==> config.mk <==
export PLATFORM = asap7
export DESIGN_NAME = mux_scan_ctrl_flat
export DESIGN_NICKNAME = d
export VERILOG_FILES = /design/src/rtl/mux_scan_ctrl_pkg.sv /design/src/rtl/mux_scan_ctrl_if.sv /design/src/rtl/mux_scan_ctrl_settle_timer.sv /design/src/rtl/mux_scan_ctrl.sv /design/src/flat_wrapper.sv
export SDC_FILE = /design/constraint.sdc
export NUM_CORES = 1
export LEC_CHECK = 0
export ABC_AREA = 1
export BUFFER_PORTS_ARGS = -buffer_cell BUFx3_ASAP7_75t_R
export CORE_MARGIN = 0.5
export CORE_UTILIZATION = 43
export CORNER = TC
export CTS_BUF_LIST = BUFx2_ASAP7_75t_R BUFx4_ASAP7_75t_R BUFx8_ASAP7_75t_R
export DETAILED_ROUTE_END_ITERATION = 8
export PLACE_DENSITY = 0.64
export SKIP_CTS_REPAIR_TIMING = 1
export SYNTH_ARGS = -nofsm -noshare
export SYNTH_HDL_FRONTEND = slang
export SYNTH_SLANG_ARGS = --single-unit
==> constraint.sdc <==
# times in ps, capacitances in fF
create_clock -name clk -period 220 [get_ports clk]
set_input_delay 44 -clock clk [delete_from_list [all_inputs] [get_ports clk]]
set_output_delay 44 -clock clk [all_outputs]
set_load 2 [all_outputs]
==> src/rtl/mux_scan_ctrl_pkg.sv <==
// Shared definitions for the mux scan controller: FSM states, channel count, default settle time.
package mux_scan_defs;

  typedef enum logic [1:0] {
    IDLE   = 2'd0,
    SETUP  = 2'd1,
    SAMPLE = 2'd2,
    DONE   = 2'd3
  } state_t;

  localparam int unsigned NCH        = 4;
  localparam int unsigned SETTLE_DEF = 1;
  localparam logic [1:0]  LAST_CH    = 2'(NCH - 1);

endpackage

==> src/rtl/mux_scan_ctrl_if.sv <==
// Control/data bundle between the scan controller (master) and the mux/consumer side (slave).
interface mux_scan_ctrl_if;
  import mux_scan_defs::*;

  logic           start;
  logic           cont;
  logic           mux_in;
  logic           ready;
  logic           s1;
  logic           s0;
  logic [NCH-1:0] data;
  logic           valid;
  logic           busy;

  modport master (
    input  start, cont, mux_in, ready,
    output s1, s0, data, valid, busy
  );

  modport slave (
    output start, cont, mux_in, ready,
    input  s1, s0, data, valid, busy
  );

endinterface

==> src/rtl/mux_scan_ctrl_settle_timer.sv <==
// Loadable down-counter that times the select-settle interval; zero flag marks expiry.
module settle_timer #(
  parameter int SW = 4
) (
  input  logic          clk,
  input  logic          rst,
  input  logic          load,
  input  logic [SW-1:0] load_val,
  input  logic          en,
  output logic          zero
);

  logic [SW-1:0] count;

  always_ff @(posedge clk) begin
    if (rst) begin
      count <= '0;
    end else if (load) begin
      count <= load_val;
    end else if (en && (count != '0)) begin
      count <= count - 1'b1;
    end
  end

  assign zero = (count == '0);

endmodule

==> src/rtl/mux_scan_ctrl.sv <==
// Scans a 4-to-1 mux channel by channel, lets each select settle, then presents the 4-bit frame.
module mux_scan_ctrl
  import mux_scan_defs::*;
#(
  parameter int SETTLE = SETTLE_DEF,
  parameter int SW     = 4
) (
  input  logic            clk,
  input  logic            rst,
  mux_scan_ctrl_if.master bus
);

  state_t         state, state_nxt;
  logic [1:0]     ch, ch_nxt;
  logic [1:0]     sel_q, sel_nxt;
  logic [NCH-1:0] shadow, shadow_nxt;
  logic [NCH-1:0] data_q, data_nxt;
  logic           valid_q, valid_nxt;
  logic           busy_q, busy_nxt;
  logic           t_load, t_en, t_zero;

  settle_timer #(.SW(SW)) u_timer (
    .clk      (clk),
    .rst      (rst),
    .load     (t_load),
    .load_val (SW'(SETTLE - 1)),
    .en       (t_en),
    .zero     (t_zero)
  );

  always_ff @(posedge clk) begin
    if (rst) begin
      state   <= IDLE;
      ch      <= '0;
      sel_q   <= '0;
      shadow  <= '0;
      data_q  <= '0;
      valid_q <= 1'b0;
      busy_q  <= 1'b0;
    end else begin
      state   <= state_nxt;
      ch      <= ch_nxt;
      sel_q   <= sel_nxt;
      shadow  <= shadow_nxt;
      data_q  <= data_nxt;
      valid_q <= valid_nxt;
      busy_q  <= busy_nxt;
    end
  end

  always_comb begin
    state_nxt  = state;
    ch_nxt     = ch;
    sel_nxt    = sel_q;
    shadow_nxt = shadow;
    data_nxt   = data_q;
    valid_nxt  = valid_q;
    t_load     = 1'b0;
    t_en       = 1'b0;

    unique case (state)
      IDLE: begin
        if (bus.start) begin
          state_nxt = SETUP;
          ch_nxt    = '0;
          sel_nxt   = '0;
          t_load    = 1'b1;
        end
      end
      SETUP: begin
        if (t_zero) state_nxt = SAMPLE;
        else        t_en      = 1'b1;
      end
      SAMPLE: begin
        // The select only moves on SETUP entry, so mux_in here always belongs to ch.
        shadow_nxt[ch] = bus.mux_in;
        if (ch == LAST_CH) begin
          state_nxt = DONE;
          data_nxt  = shadow_nxt;
          valid_nxt = 1'b1;
        end else begin
          state_nxt = SETUP;
          ch_nxt    = ch + 2'd1;
          sel_nxt   = ch + 2'd1;
          t_load    = 1'b1;
        end
      end
      DONE: begin
        if (bus.ready) begin
          valid_nxt = 1'b0;
          if (bus.cont) begin
            state_nxt = SETUP;
            ch_nxt    = '0;
            sel_nxt   = '0;
            t_load    = 1'b1;
          end else begin
            state_nxt = IDLE;
          end
        end
      end
      default: state_nxt = IDLE;
    endcase

    busy_nxt = (state_nxt != IDLE);
  end

  assign bus.s1    = sel_q[1];
  assign bus.s0    = sel_q[0];
  assign bus.data  = data_q;
  assign bus.valid = valid_q;
  assign bus.busy  = busy_q;

endmodule

==> src/flat_wrapper.sv <==
// flat-port wrapper written by rule: the top's interface ports become plain ports
module mux_scan_ctrl_flat import mux_scan_defs::*;
#(
  parameter int SETTLE = SETTLE_DEF,
  parameter int SW     = 4
)
  (clk, rst, bus_start, bus_cont, bus_mux_in, bus_ready, bus_s1, bus_s0, bus_data, bus_valid, bus_busy);
  mux_scan_ctrl_if bus_i ();
  input  logic clk;
  input  logic rst;
  input wire logic [$bits(bus_i.start)-1:0] bus_start;
  input wire logic [$bits(bus_i.cont)-1:0] bus_cont;
  input wire logic [$bits(bus_i.mux_in)-1:0] bus_mux_in;
  input wire logic [$bits(bus_i.ready)-1:0] bus_ready;
  output wire logic [$bits(bus_i.s1)-1:0] bus_s1;
  output wire logic [$bits(bus_i.s0)-1:0] bus_s0;
  output wire logic [$bits(bus_i.data)-1:0] bus_data;
  output wire logic [$bits(bus_i.valid)-1:0] bus_valid;
  output wire logic [$bits(bus_i.busy)-1:0] bus_busy;
  assign bus_i.start = bus_start;
  assign bus_i.cont = bus_cont;
  assign bus_i.mux_in = bus_mux_in;
  assign bus_i.ready = bus_ready;
  assign bus_s1 = bus_i.s1;
  assign bus_s0 = bus_i.s0;
  assign bus_data = bus_i.data;
  assign bus_valid = bus_i.valid;
  assign bus_busy = bus_i.busy;
  mux_scan_ctrl #(.SETTLE(SETTLE), .SW(SW)) u_core (.clk(clk), .rst(rst), .bus(bus_i));
endmodule
==> asap7_excerpts/config.mk <==
# Excerpt of asap7/config.mk
# A value set with ?= is a default, which the design's own settings replace.
export DONT_USE_CELLS          = *x1p*_ASAP7* *xp*_ASAP7*
export DONT_USE_CELLS          += SDF* ICG*
export MIN_ROUTING_LAYER       ?= M2
export MIN_CLK_ROUTING_LAYER   ?= M4
export MAX_ROUTING_LAYER       ?= M7
==> asap7_excerpts/tech.lef <==
# Excerpt of asap7/lef/asap7_tech_1x_201209.lef
LAYER M1
  TYPE ROUTING ;
  DIRECTION VERTICAL ;
  PITCH 0.036 ;
  WIDTH 0.018 ;
END M1
LAYER M2
  TYPE ROUTING ;
  DIRECTION HORIZONTAL ;
  WIDTH 0.018 ;
  PITCH 0.045 0.036 ;
END M2
LAYER M3
  TYPE ROUTING ;
  DIRECTION VERTICAL ;
  PITCH 0.036 ;
  WIDTH 0.018 ;
END M3
LAYER M4
  TYPE ROUTING ;
  DIRECTION HORIZONTAL ;
  PITCH 0.048 ;
  WIDTH 0.024 ;
END M4
LAYER M5
  TYPE ROUTING ;
  DIRECTION VERTICAL ;
  PITCH 0.048 ;
  WIDTH 0.024 ;
END M5
LAYER M6
  TYPE ROUTING ;
  DIRECTION HORIZONTAL ;
  PITCH 0.064 ;
  WIDTH 0.032 ;
END M6
LAYER M7
  TYPE ROUTING ;
  DIRECTION VERTICAL ;
  PITCH 0.064 ;
  WIDTH 0.032 ;
  TYPE ROUTING ;
  DIRECTION VERTICAL ;
END M7
# Excerpt of asap7/lef/asap7sc7p5t_28_R_1x_220121a.lef
SITE asap7sc7p5t
  CLASS CORE ;
  SIZE 0.054 BY 0.270 ;
END asap7sc7p5t
==> asap7_excerpts/setRC.tcl <==
# Excerpt of asap7/setRC.tcl
# Resistance in kohm and capacitance in fF, per um of wire. Final timing uses extracted values instead.
set_layer_rc -layer M2 -resistance 4.62311E-02 -capacitance 1.84542E-01
set_layer_rc -layer M3 -resistance 3.63251E-02 -capacitance 1.53955E-01
set_layer_rc -layer M4 -resistance 2.03083E-02 -capacitance 1.89434E-01
set_layer_rc -layer M5 -resistance 1.93005E-02 -capacitance 1.71593E-01
set_layer_rc -layer M6 -resistance 1.18619E-02 -capacitance 1.76146E-01
set_layer_rc -layer M7 -resistance 1.25311E-02 -capacitance 1.47030E-01
set_wire_rc -signal -resistance 3.23151E-02 -capacitance 1.73323E-01
set_wire_rc -clock -resistance 5.13971E-02 -capacitance 1.44549E-01
==> asap7_excerpts/cells.lib <==
/* An excerpt, not the whole library; the values are those that the flow read. Cells: for some kinds
   of gate, the type with the most instances after synthesis (run 1). Some cells of the worst setup
   path after layout (run 1) are included. Delay tables are given for some arcs of that path, cut to
   the rows and columns near its slews and loads. All files have the units and conditions of the
   first. Everything else is left out. */
/* asap7/lib/NLDM/asap7sc7p5t_AO_RVT_TT_nldm_211120.lib.gz */
library (asap7sc7p5t_AO_RVT_TT_nldm_211120) {
  delay_model : table_lookup;
  capacitive_load_unit (1,ff);
  leakage_power_unit : "1pW";
  time_unit : "1ps";
  voltage_unit : "1V";
  nom_temperature : 25;
  nom_voltage : 0.7;
  operating_conditions (PVT_0P7V_25C) {
    process : 1;
    temperature : 25;
    voltage : 0.7;
  }
  cell (AOI21x1_ASAP7_75t_R) {
    area : 0.11664;
    leakage_power () {
      value : 126.959;
    }
    pin (Y) {
      direction : output;
      function : "(!A1 * !B) + (!A2 * !B)";
    }
    pin (A1) {
      direction : input;
      capacitance : 1.11252;
      rise_capacitance : 1.09883;
      fall_capacitance : 1.11252;
    }
    pin (A2) {
      direction : input;
      capacitance : 0.963289;
      rise_capacitance : 0.963289;
      fall_capacitance : 0.962465;
    }
    pin (B) {
      direction : input;
      capacitance : 1.13437;
      rise_capacitance : 1.13437;
      fall_capacitance : 1.1324;
    }
  }
}
/* asap7/lib/NLDM/asap7sc7p5t_INVBUF_RVT_TT_nldm_220122.lib.gz */
library (asap7sc7p5t_INVBUF_RVT_TT_nldm_211120) {
  cell (INVx1_ASAP7_75t_R) {
    area : 0.04374;
    leakage_power () {
      value : 51.1588;
    }
    pin (Y) {
      direction : output;
      function : "!A";
    }
    pin (A) {
      direction : input;
      capacitance : 0.619928;
      rise_capacitance : 0.619928;
      fall_capacitance : 0.619647;
    }
  }
}
/* asap7/lib/NLDM/asap7sc7p5t_SEQ_RVT_TT_nldm_220123.lib */
library (asap7sc7p5t_SEQ_RVT_TT_nldm_220123) {
  lu_table_template (delay_template_7x7) {
    variable_1 : input_net_transition;
    variable_2 : total_output_net_capacitance;
  }
  cell (DFFHQNx1_ASAP7_75t_R) {
    area : 0.2916;
    leakage_power () {
      value : 229.737;
    }
    pin (QN) {
      direction : output;
      function : "IQN";
      timing () {
        related_pin : "CLK";
        timing_sense : non_unate;
        timing_type : rising_edge;
        cell_rise (delay_template_7x7) {
          index_1 ("20, 40");
          index_2 ("5.76, 11.52");
          values ( \
            "77.9935, 101.628", \
            "83.3979, 107.046" \
          );
        }
      }
    }
    pin (CLK) {
      direction : input;
      capacitance : 0.474736;
      rise_capacitance : 0.474467;
      fall_capacitance : 0.474736;
    }
    pin (D) {
      direction : input;
      capacitance : 0.558822;
      rise_capacitance : 0.558822;
      fall_capacitance : 0.555706;
    }
    ff (IQN,IQNN) {
      clocked_on : "CLK";
      next_state : "!D";
    }
  }
}
/* asap7/lib/NLDM/asap7sc7p5t_SIMPLE_RVT_TT_nldm_211120.lib.gz */
library (asap7sc7p5t_SIMPLE_RVT_TT_nldm_211120) {
  lu_table_template (delay_template_7x7_x1) {
    variable_1 : input_net_transition;
    variable_2 : total_output_net_capacitance;
  }
  cell (NAND2x1_ASAP7_75t_R) {
    area : 0.08748;
    leakage_power () {
      value : 91.2355;
    }
    pin (Y) {
      direction : output;
      function : "(!A) + (!B)";
    }
    pin (A) {
      direction : input;
      capacitance : 0.990183;
      rise_capacitance : 0.990183;
      fall_capacitance : 0.953971;
    }
    pin (B) {
      direction : input;
      capacitance : 0.990331;
      rise_capacitance : 0.988843;
      fall_capacitance : 0.990331;
    }
  }
  cell (NAND3x2_ASAP7_75t_R) {
    area : 0.2916;
    pin (Y) {
      direction : output;
      function : "(!A) + (!B) + (!C)";
      timing () {
        related_pin : "A";
        timing_sense : negative_unate;
        timing_type : combinational;
        cell_rise (delay_template_7x7_x1) {
          index_1 ("20, 40, 80");
          index_2 ("2.88, 5.76");
          values ( \
            "18.3944, 24.4955", \
            "24.3837, 31.6093", \
            "33.1407, 42.8769" \
          );
        }
      }
      timing () {
        related_pin : "C";
        timing_sense : negative_unate;
        timing_type : combinational;
        cell_fall (delay_template_7x7_x1) {
          index_1 ("20, 40");
          index_2 ("5.76, 11.52");
          values ( \
            "18.6478, 26.7777", \
            "21.6897, 30.3091" \
          );
        }
      }
    }
    pin (A) {
      direction : input;
      capacitance : 2.64384;
      rise_capacitance : 2.63564;
      fall_capacitance : 2.64384;
    }
    pin (B) {
      direction : input;
      capacitance : 2.58437;
      rise_capacitance : 2.58437;
      fall_capacitance : 2.48256;
    }
    pin (C) {
      direction : input;
      capacitance : 2.38467;
      rise_capacitance : 2.38467;
      fall_capacitance : 2.26772;
    }
  }
  cell (NOR2x1_ASAP7_75t_R) {
    area : 0.08748;
    leakage_power () {
      value : 82.0628;
    }
    pin (Y) {
      direction : output;
      function : "(!A * !B)";
      timing () {
        related_pin : "A";
        timing_sense : negative_unate;
        timing_type : combinational;
        cell_fall (delay_template_7x7_x1) {
          index_1 ("40, 80");
          index_2 ("2.88, 5.76, 11.52");
          values ( \
            "28.065, 37.7846, 56.781", \
            "37.7984, 50.833, 71.2877" \
          );
        }
      }
    }
    pin (A) {
      direction : input;
      capacitance : 1.00136;
      rise_capacitance : 0.963743;
      fall_capacitance : 1.00136;
    }
    pin (B) {
      direction : input;
      capacitance : 1.01718;
      rise_capacitance : 1.01718;
      fall_capacitance : 1.01471;
    }
  }
  cell (NOR2x2_ASAP7_75t_R) {
    area : 0.1458;
    pin (Y) {
      direction : output;
      function : "(!A * !B)";
      timing () {
        related_pin : "B";
        timing_sense : negative_unate;
        timing_type : combinational;
        cell_rise (delay_template_7x7_x1) {
          index_1 ("20, 40");
          index_2 ("1.44, 2.88, 5.76");
          values ( \
            "12.4282, 16.01, 21.7877", \
            "15.8227, 20.4957, 27.949" \
          );
        }
      }
    }
    pin (A) {
      direction : input;
      capacitance : 1.93079;
      rise_capacitance : 1.86264;
      fall_capacitance : 1.93079;
    }
    pin (B) {
      direction : input;
      capacitance : 2.05083;
      rise_capacitance : 2.05083;
      fall_capacitance : 2.04352;
    }
  }
}
Cells and area after synthesis (run 1), for the excerpt's cell types.
Cells by type: DFFHQNx1 (number 17, area of all instances 4.957 µm²); AOI21x1 (number 13, area of all instances 1.516 µm²); INVx1 (number 13, area of all instances 0.569 µm²); NOR2x1 (number 12, area of all instances 1.050 µm²); NOR2x2 (number 8, area of all instances 1.166 µm²); NAND2x1 (number 8, area of all instances 0.700 µm²); NAND3x2 (number 2, area of all instances 0.583 µm²); other types (16) (number 35, area of all instances 3.587 µm²); total (number 108, area of all instances 14.128 µm²).

Cell delays on the worst setup path of the routed design (run 1). Loads are pin plus wire capacitance. Wire resistance can move a delay away from a plain table lookup.

Path type: reg-to-reg. Clock arrival at the launching flip-flop: 44.4 ps.

Arc by arc: DFFHQNx1 (arc CLK->QN, edges rise->rise, wire delay to the input 0.0 ps, input slew 30.0 ps, load capacitance 6.14 fF, cell delay 82.1 ps, output arrival 126.5 ps); NOR2x1 (arc A->Y, edges rise->fall, wire delay to the input 0.1 ps, input slew 65.6 ps, load capacitance 4.54 fF, cell delay 40.9 ps, output arrival 167.5 ps); NAND3x2 (arc A->Y, edges fall->rise, wire delay to the input 0.3 ps, input slew 48.1 ps, load capacitance 5.11 fF, cell delay 32.0 ps, output arrival 199.8 ps); NAND3x2 (arc C->Y, edges rise->fall, wire delay to the input 0.5 ps, input slew 36.6 ps, load capacitance 8.55 fF, cell delay 24.9 ps, output arrival 225.2 ps); NOR2x2 (arc B->Y, edges fall->rise, wire delay to the input 1.0 ps, input slew 38.2 ps, load capacitance 0.70 fF, cell delay 13.1 ps, output arrival 239.4 ps).

Data arrival time: 239.5 ps. Required time: 252.6 ps. Slack: 13.1 ps.

==> results of run 1 <==
==> layer usage <==
metal | wire (µm) | vias to the layer above | share of wire [%]
M6 | 0 | 0 | 0
M4 | 15 | 8 | 7.5
M5 | 3 | 0 | 1.5
M7 | 0 | - | 0
M1 | - | 375 | -
M2 | 89 | 449 | 45
M3 | 92 | 28 | 46
==> critical path, stage by stage (launching register included) <==
cell and delay, ps:
DFFHQNx1 82, NOR2x1 41, NAND3x2 32, NAND3x2 25, NOR2x2 13
==> stage by stage <==
step / instance area [µm²] / worst slack (ps) / hold slack, ps / utilization [%]
finish: 16.9 / 13.1 / 18.5 / 52.6
global route: 16.9 / 7.16 / 18.3 / 52.6
CTS: 16.9 / 12.8 / 18.2 / 52.6
detailed placement: 16.6 / 13.1 / 53.2 / 51.7
global placement: 16.6 / 15.8 / 53.0 / 51.7
floorplan: 14.1 / 17.9 / 51.0 / -
==> sequential cells by signal (all words and copies together) (netlist names) <==
| register | cells |
|---|---|
| u_core.bus.valid | 1 |
| u_core.sel_q | 2 |
| u_core.state | 2 |
| u_core.bus.busy | 1 |
| u_core.u_timer.count | 4 |
| u_core.shadow | 3 |
| u_core.bus.data | 4 |
==> cell type report <==
cell class              count  area share (%)
inverters                  18            5.43
repair buffers             17            8.79
well taps                  42            7.24
multi-input cells          71            47.5
clock buffers               4            1.72
flip-flops and latches     17            29.3
==> where the power goes <==
| group | switching [mW] | internal [mW] |
|---|---|---|
| clock network | 0.0287 | 0.0186 |
| logic | 0.0202 | 0.0126 |
| registers | 0.00199 | 0.0945 |
==> final timing paths <==
path                             endpoint  slack (ps)  cells after the start
setup / recovery  u_core.u_timer.count[2]          13                      4
hold / removal            u_core.bus.busy          19                      2
setup reg to reg  u_core.u_timer.count[2]          13                      4
hold reg to reg        u_core.bus.data[3]          52                      1
==> cells by family (layout without fill, tap and decap cells) <==
| kind of cell | Yosys count | count (layout) | synth area share [%] |
|---|---|---|---|
| flip-flops | 17 | 17 | 35.1 |
| AND/OR/NAND/NOR | 39 | 39 | 32.2 |
| AO/OA/AOI/OAI | 30 | 30 | 22.4 |
| buffers and inverters | 20 | 39 | 8.05 |
| XOR/XNOR | 2 | 2 | 2.27 |
==> cells in the final DEF, fill, tap and decap left out, drive strengths merged <==
cell type	count
OR3	1
NAND3	3
NAND2	11
OA21	3
XOR2	1
BUF	21
OAI21	4
DFFHQN	17
XNOR2	1
AND2	2
AOI21	13
INV	18
NOR2	20
AND3	2
AO21	10
==> cell usage after synthesis <==
library cell and n:
OA21x2 3, NAND2x2 3, XNOR2x2 1, AO21x1 10, NAND3x1 1, AND2x2 2
OR3x1 1, BUFx2 1, INVx4 1, AND3x2 1, NOR2x2 8, OAI21x1 4
AND3x1 1, INVx1 13, DFFHQNx1 17, NAND3x2 2, NAND2x1 8, AOI21x1 13
XOR2x2 1, INVx2 2, INVx3 2, BUFx6f 1, NOR2x1 12
==> impl_results.md, run 1 <==
* Status: complete, no violations
* Vias at 860
* Worst path arrival time at 239 ps
* Final wirelength at 200 µm
* Core region area at 32.1 µm²
* Num CTS Buffers at 3
* Grt ovf at 0
* Final setup viols at 0
* # rows at 21
* Via density at 5.09
* Post-synth top area share at 35.1%
* Initial DRC Count at 20
* Seq/Total Area, Yosys at 35.1%
* Post-Syn Area at 14.1 µm²
* Max_slew headroom at 79.5%
* Ratio of final minimum period to clock period at a little over nine tenths
* Clock Pin Slew Worst Setup and Hold Paths at 30 ps
* Power Dens Cells at around 10000 mW/mm²
* Drt drc at 0
* Maximum clock path buffer count at 2
* Fin. max-slew vios at 0
* Synth area leader: DFFHQNx1
* Vias in the first global route at 865
* CP required at between 200 and 300 ps
* Final hold viol count at 0
* Syn Nets at 114
* GRT M2 Usage at 16.4%
* Max Cap Viol at 0
* RSZ-0062 raised after global routing: false
* Initial Utilization at a little over two fifths
* Hold Path Origin: rst
* Die H at 6.73 µm
* Syn Area/Cell at approximately 0.13 µm²
* Post-route minimum period at 207 ps
* Clock Skew at about 3.5 ps
* M4 usage at 2.24%
* Die Wd at 6.73 µm
* Worst Setup End Kind: register
* Worst Max-Slew Pin Slew at 65.6 ps
* Synthesis Warnings at 1
* Critical Path Fanout Max at 4
* Top Ports at 14
* Synth top area cells: DFFHQNx1 (35%), AOI21x1 (11%), NOR2x2 (8.3%)
* GRT Util Overall at between 6 and 7%
* IO Port Bufs at 13
* Overall Power at roughly 0.18 mW
* Largest net degree at the start of global routing at 13
* Grt peak-use layer: M2
* Fillers at 162
* Clock sinks at 17
* CTS HTree Levels at 1
* Crit Path Class: register to register
* Clk root buf: BUFx2
* CP startpoint kind: register
* Die area at roughly 45 µm²
* Grt M3 use at roughly an eighth
* ANT nets after route at 0
* Sum of negative setup slack at 0 ps
* Distinct cells, synth at 23
* GP Congestion at between 0.4 and 0.5
* TritonCTS clock tree: done
* First-pass GRT wire length at 368 µm
* Static leakage at about 15 nW
* Synthesized flop and latch total at 17
* Hold Crit Class: primary input to register
* TritonRoute pass-1 iters at 2
* Fmax at 4.83 GHz
* WL per Instance at 1.18 µm
* Dpl hpwl at 172 µm
* Ant diodes at 0
* Reg2reg start: u_core.state[1]
* Area grow syn2layout at 19.7%
* Mapped Cells at between 100 and 150
* Share of cells above drive strength 1 at 37.0%
* Final #Nets at about 130
* Latest clock arrival within the worst-skew pair at 44 ps
* Maximum VDD drop at 0.00590 V
* Critical path launch point: u_core.state[1]
* Footprint of the multi-input gates at 8.03 µm²
* Register Area at 4.96 µm²
* Non-Filler Instances at 169
* Inst Count DP at 165
Note: power is estimated with default switching activity, not from simulation.
==> run 2: changes to the inputs <==
Settings changed: ABC_AREA 1 to not set, PLACE_DENSITY 0.64 to 0.65, REMOVE_ABC_BUFFERS set to 1.
==> run 2 against run 1 <==
- clock skew shrank 0.48 ps
- routed wire length grew 2.0%
- global-route usage grew 0.81 points
- die area shrank 14%
- critical path type unchanged
==> impl_results.md, run 2 <==
* Status: complete, no violations
* WL per Instance at 1.33 µm
* IO Port Bufs at 13
* Power Dens Cells at ~11000 mW/mm²
* Distinct cells, synth at 21
* Area grow syn2layout at 24.7%
* Core region area at approximately 27 µm²
* Critical path launch point: u_core.state[1]
* Post-route minimum period at approximately 220 ps
* Worst Setup End Kind: register
* Die H at 6.26 µm
* Reg2reg start: u_core.state[1]
* CP required at roughly 250 ps
* Commonest cells post-synth: DFFHQNx1 (17), INVx1 (11), NAND2x1 (8)
* Ratio of final minimum period to clock period at 98.2%
* Clk root buf: BUFx2
* M2 WL at 79 µm
* M4 Routed Length at 17 µm
* Dpl hpwl at 150 µm
* Static leakage at 14.4 nW
* Worst R2R End: u_core.bus.busy
* Reg-to-reg setup timing slack at 4 ps
* # rows at 19
* Critical Path Fanout Max at 5
* Via density at 5.58
* Overall Power at 0.167 mW
* Top Ports at 14
* Most common cell after layout, fill and taps aside: BUFx3
* Initial Utilization at 44.7%
* Max Cap Viol at 0
* DR WL M3 at 100 µm
* GP Congestion at 0.476
* Fin. max-slew vios at 0
* Initial DRC Count at 15
* Die Wd at approximately 6.3 µm
* Worst Max-Slew Pin Slew at 66.0 ps
* TritonRoute pass-1 iters at 2
* Largest net degree at the start of global routing at 11
* Vias at around 850
* Num CTS Buffers at 3
* Final wirelength at 204 µm
* Worst hold slack at 14.0 ps
* Final Util at 55.7%
* Synthesis Warnings at 1
* Die area at 39.1 µm²
* RSZ-0062 raised after global routing: true
* Clock Pin Slew Worst Setup and Hold Paths at about 29 ps
* Seq/Total Area, Yosys at between 40% and 50%
* Post-Syn Area at 11.9 µm²
* Most used DFF post-synth: DFFHQNx1
* Setup crit end: u_core.bus.busy
* Vias in the first global route at 837
* Synth top area cells: DFFHQNx1 (42%), AOI21x1 (5.9%), NAND2x1 (5.9%)
* Maximum VDD drop at between 0.005 and 0.006 V
* Post-synth top area share at between 40% and 50%
* Maximum clock path buffer count at 2
* Clock Skew at 3.02 ps
* Final hold viol count at 0
* Most frequent cells in the layout: BUFx3 (21), DFFHQNx1 (17), INVx1 (11), NAND2x1 (8), NOR2x1 (7)
* Most common cell in the netlist: DFFHQNx1
* Synthesized flop and latch total at 17
* Syn Area/Cell at 0.128 µm²
* DR top layer: M5
* Fmax at about 4.6 GHz
* CTS HTree Levels at 1
* ANT nets after route at 0
* Clock sinks at 17
* Final #Nets at 122
* R2R depth at 4
* Hold Crit Class: primary input to register
* Grt ovf at 0
* Drt drc at 0
* Async set or reset register ratio after synthesis at 0%
* Latest clock arrival within the worst-skew pair at 44 ps
* Max_slew headroom at about four fifths
* First-pass GRT wire length at 342 µm
* Final setup viols at 0
* Crit Path Class: register to register
* GRT Util Overall at 7.44%
* Mapped Cells at 93
* Share of cells above drive strength 1 at between 40% and 50%
* Ant diodes at 0
* TritonCTS clock tree: done
* CP startpoint kind: register
* Synth area leader: DFFHQNx1
* Worst path arrival time at 251 ps
-- run 2: metal layers --
layer | track usage (%) | vias up
M1 | - | 357
M2 | 16.7 | 429
M3 | 14.3 | 52
M4 | 1.86 | 15
M5 | 3.82 | 0
M6 | 0 | 0
M7 | 0 | -
-- run 2: power breakdown --
part           leakage, nW  internal [mW]  switching, mW
Clock                0.273         0.0186         0.0282
Combinational         10.4         0.0123         0.0128
Sequential            3.74         0.0933        0.00157
-- run 2: cells by family after synthesis --
family / synth area share (%)
compound gates: 18.7
xor+xnor: 1.35
buf+inv: 9.33
flops: 41.7
simple gates: 29.0
-- run 2: worst min path at each step --
| stage | from | to | depth (start not counted) |
|---|---|---|---|
| finish | rst | u_core.bus.busy | 2 |
| global route | rst | u_core.bus.data[3] | 2 |
| CTS | rst | u_core.sel_q[0] | 2 |
| detailed placement | u_core.u_timer.count[3] | u_core.u_timer.count[3] | 1 |
| global placement | u_core.u_timer.count[3] | u_core.u_timer.count[3] | 1 |
| floorplan | rst | u_core.bus.busy | 1 |
-- run 2: layout make-up --
cell class / instances / area (µm²)
timing repair buffer: 22 / 1.98
inverter: 14 / 0.656
fill: 151 / 11.8
clock buffer: 4 / 0.292
multi-input combinational: 58 / 5.82
tap: 38 / 1.11
sequential: 17 / 4.96
-- run 2: stage by stage --
step / setup WS, ps / instances / setup TNS (ps) / area (µm²)
global route: -0.535 / 153 / -0.558 / 14.8
finish: 3.89 / 153 / 0 / 14.8
detailed placement: 2.67 / 147 / 0 / 14.3
CTS: 4.18 / 151 / 0 / 14.6
global placement: 2.58 / 147 / 0 / 14.3
floorplan: -8.12 / 89 / -41.0 / 11.4
-- run 2: critical path: stages, from the launching register on --
cell,delay [ps]
DFFHQNx1,73
BUFx3,33
OR4x1,42
OA211x2,45
AOI21x1,13
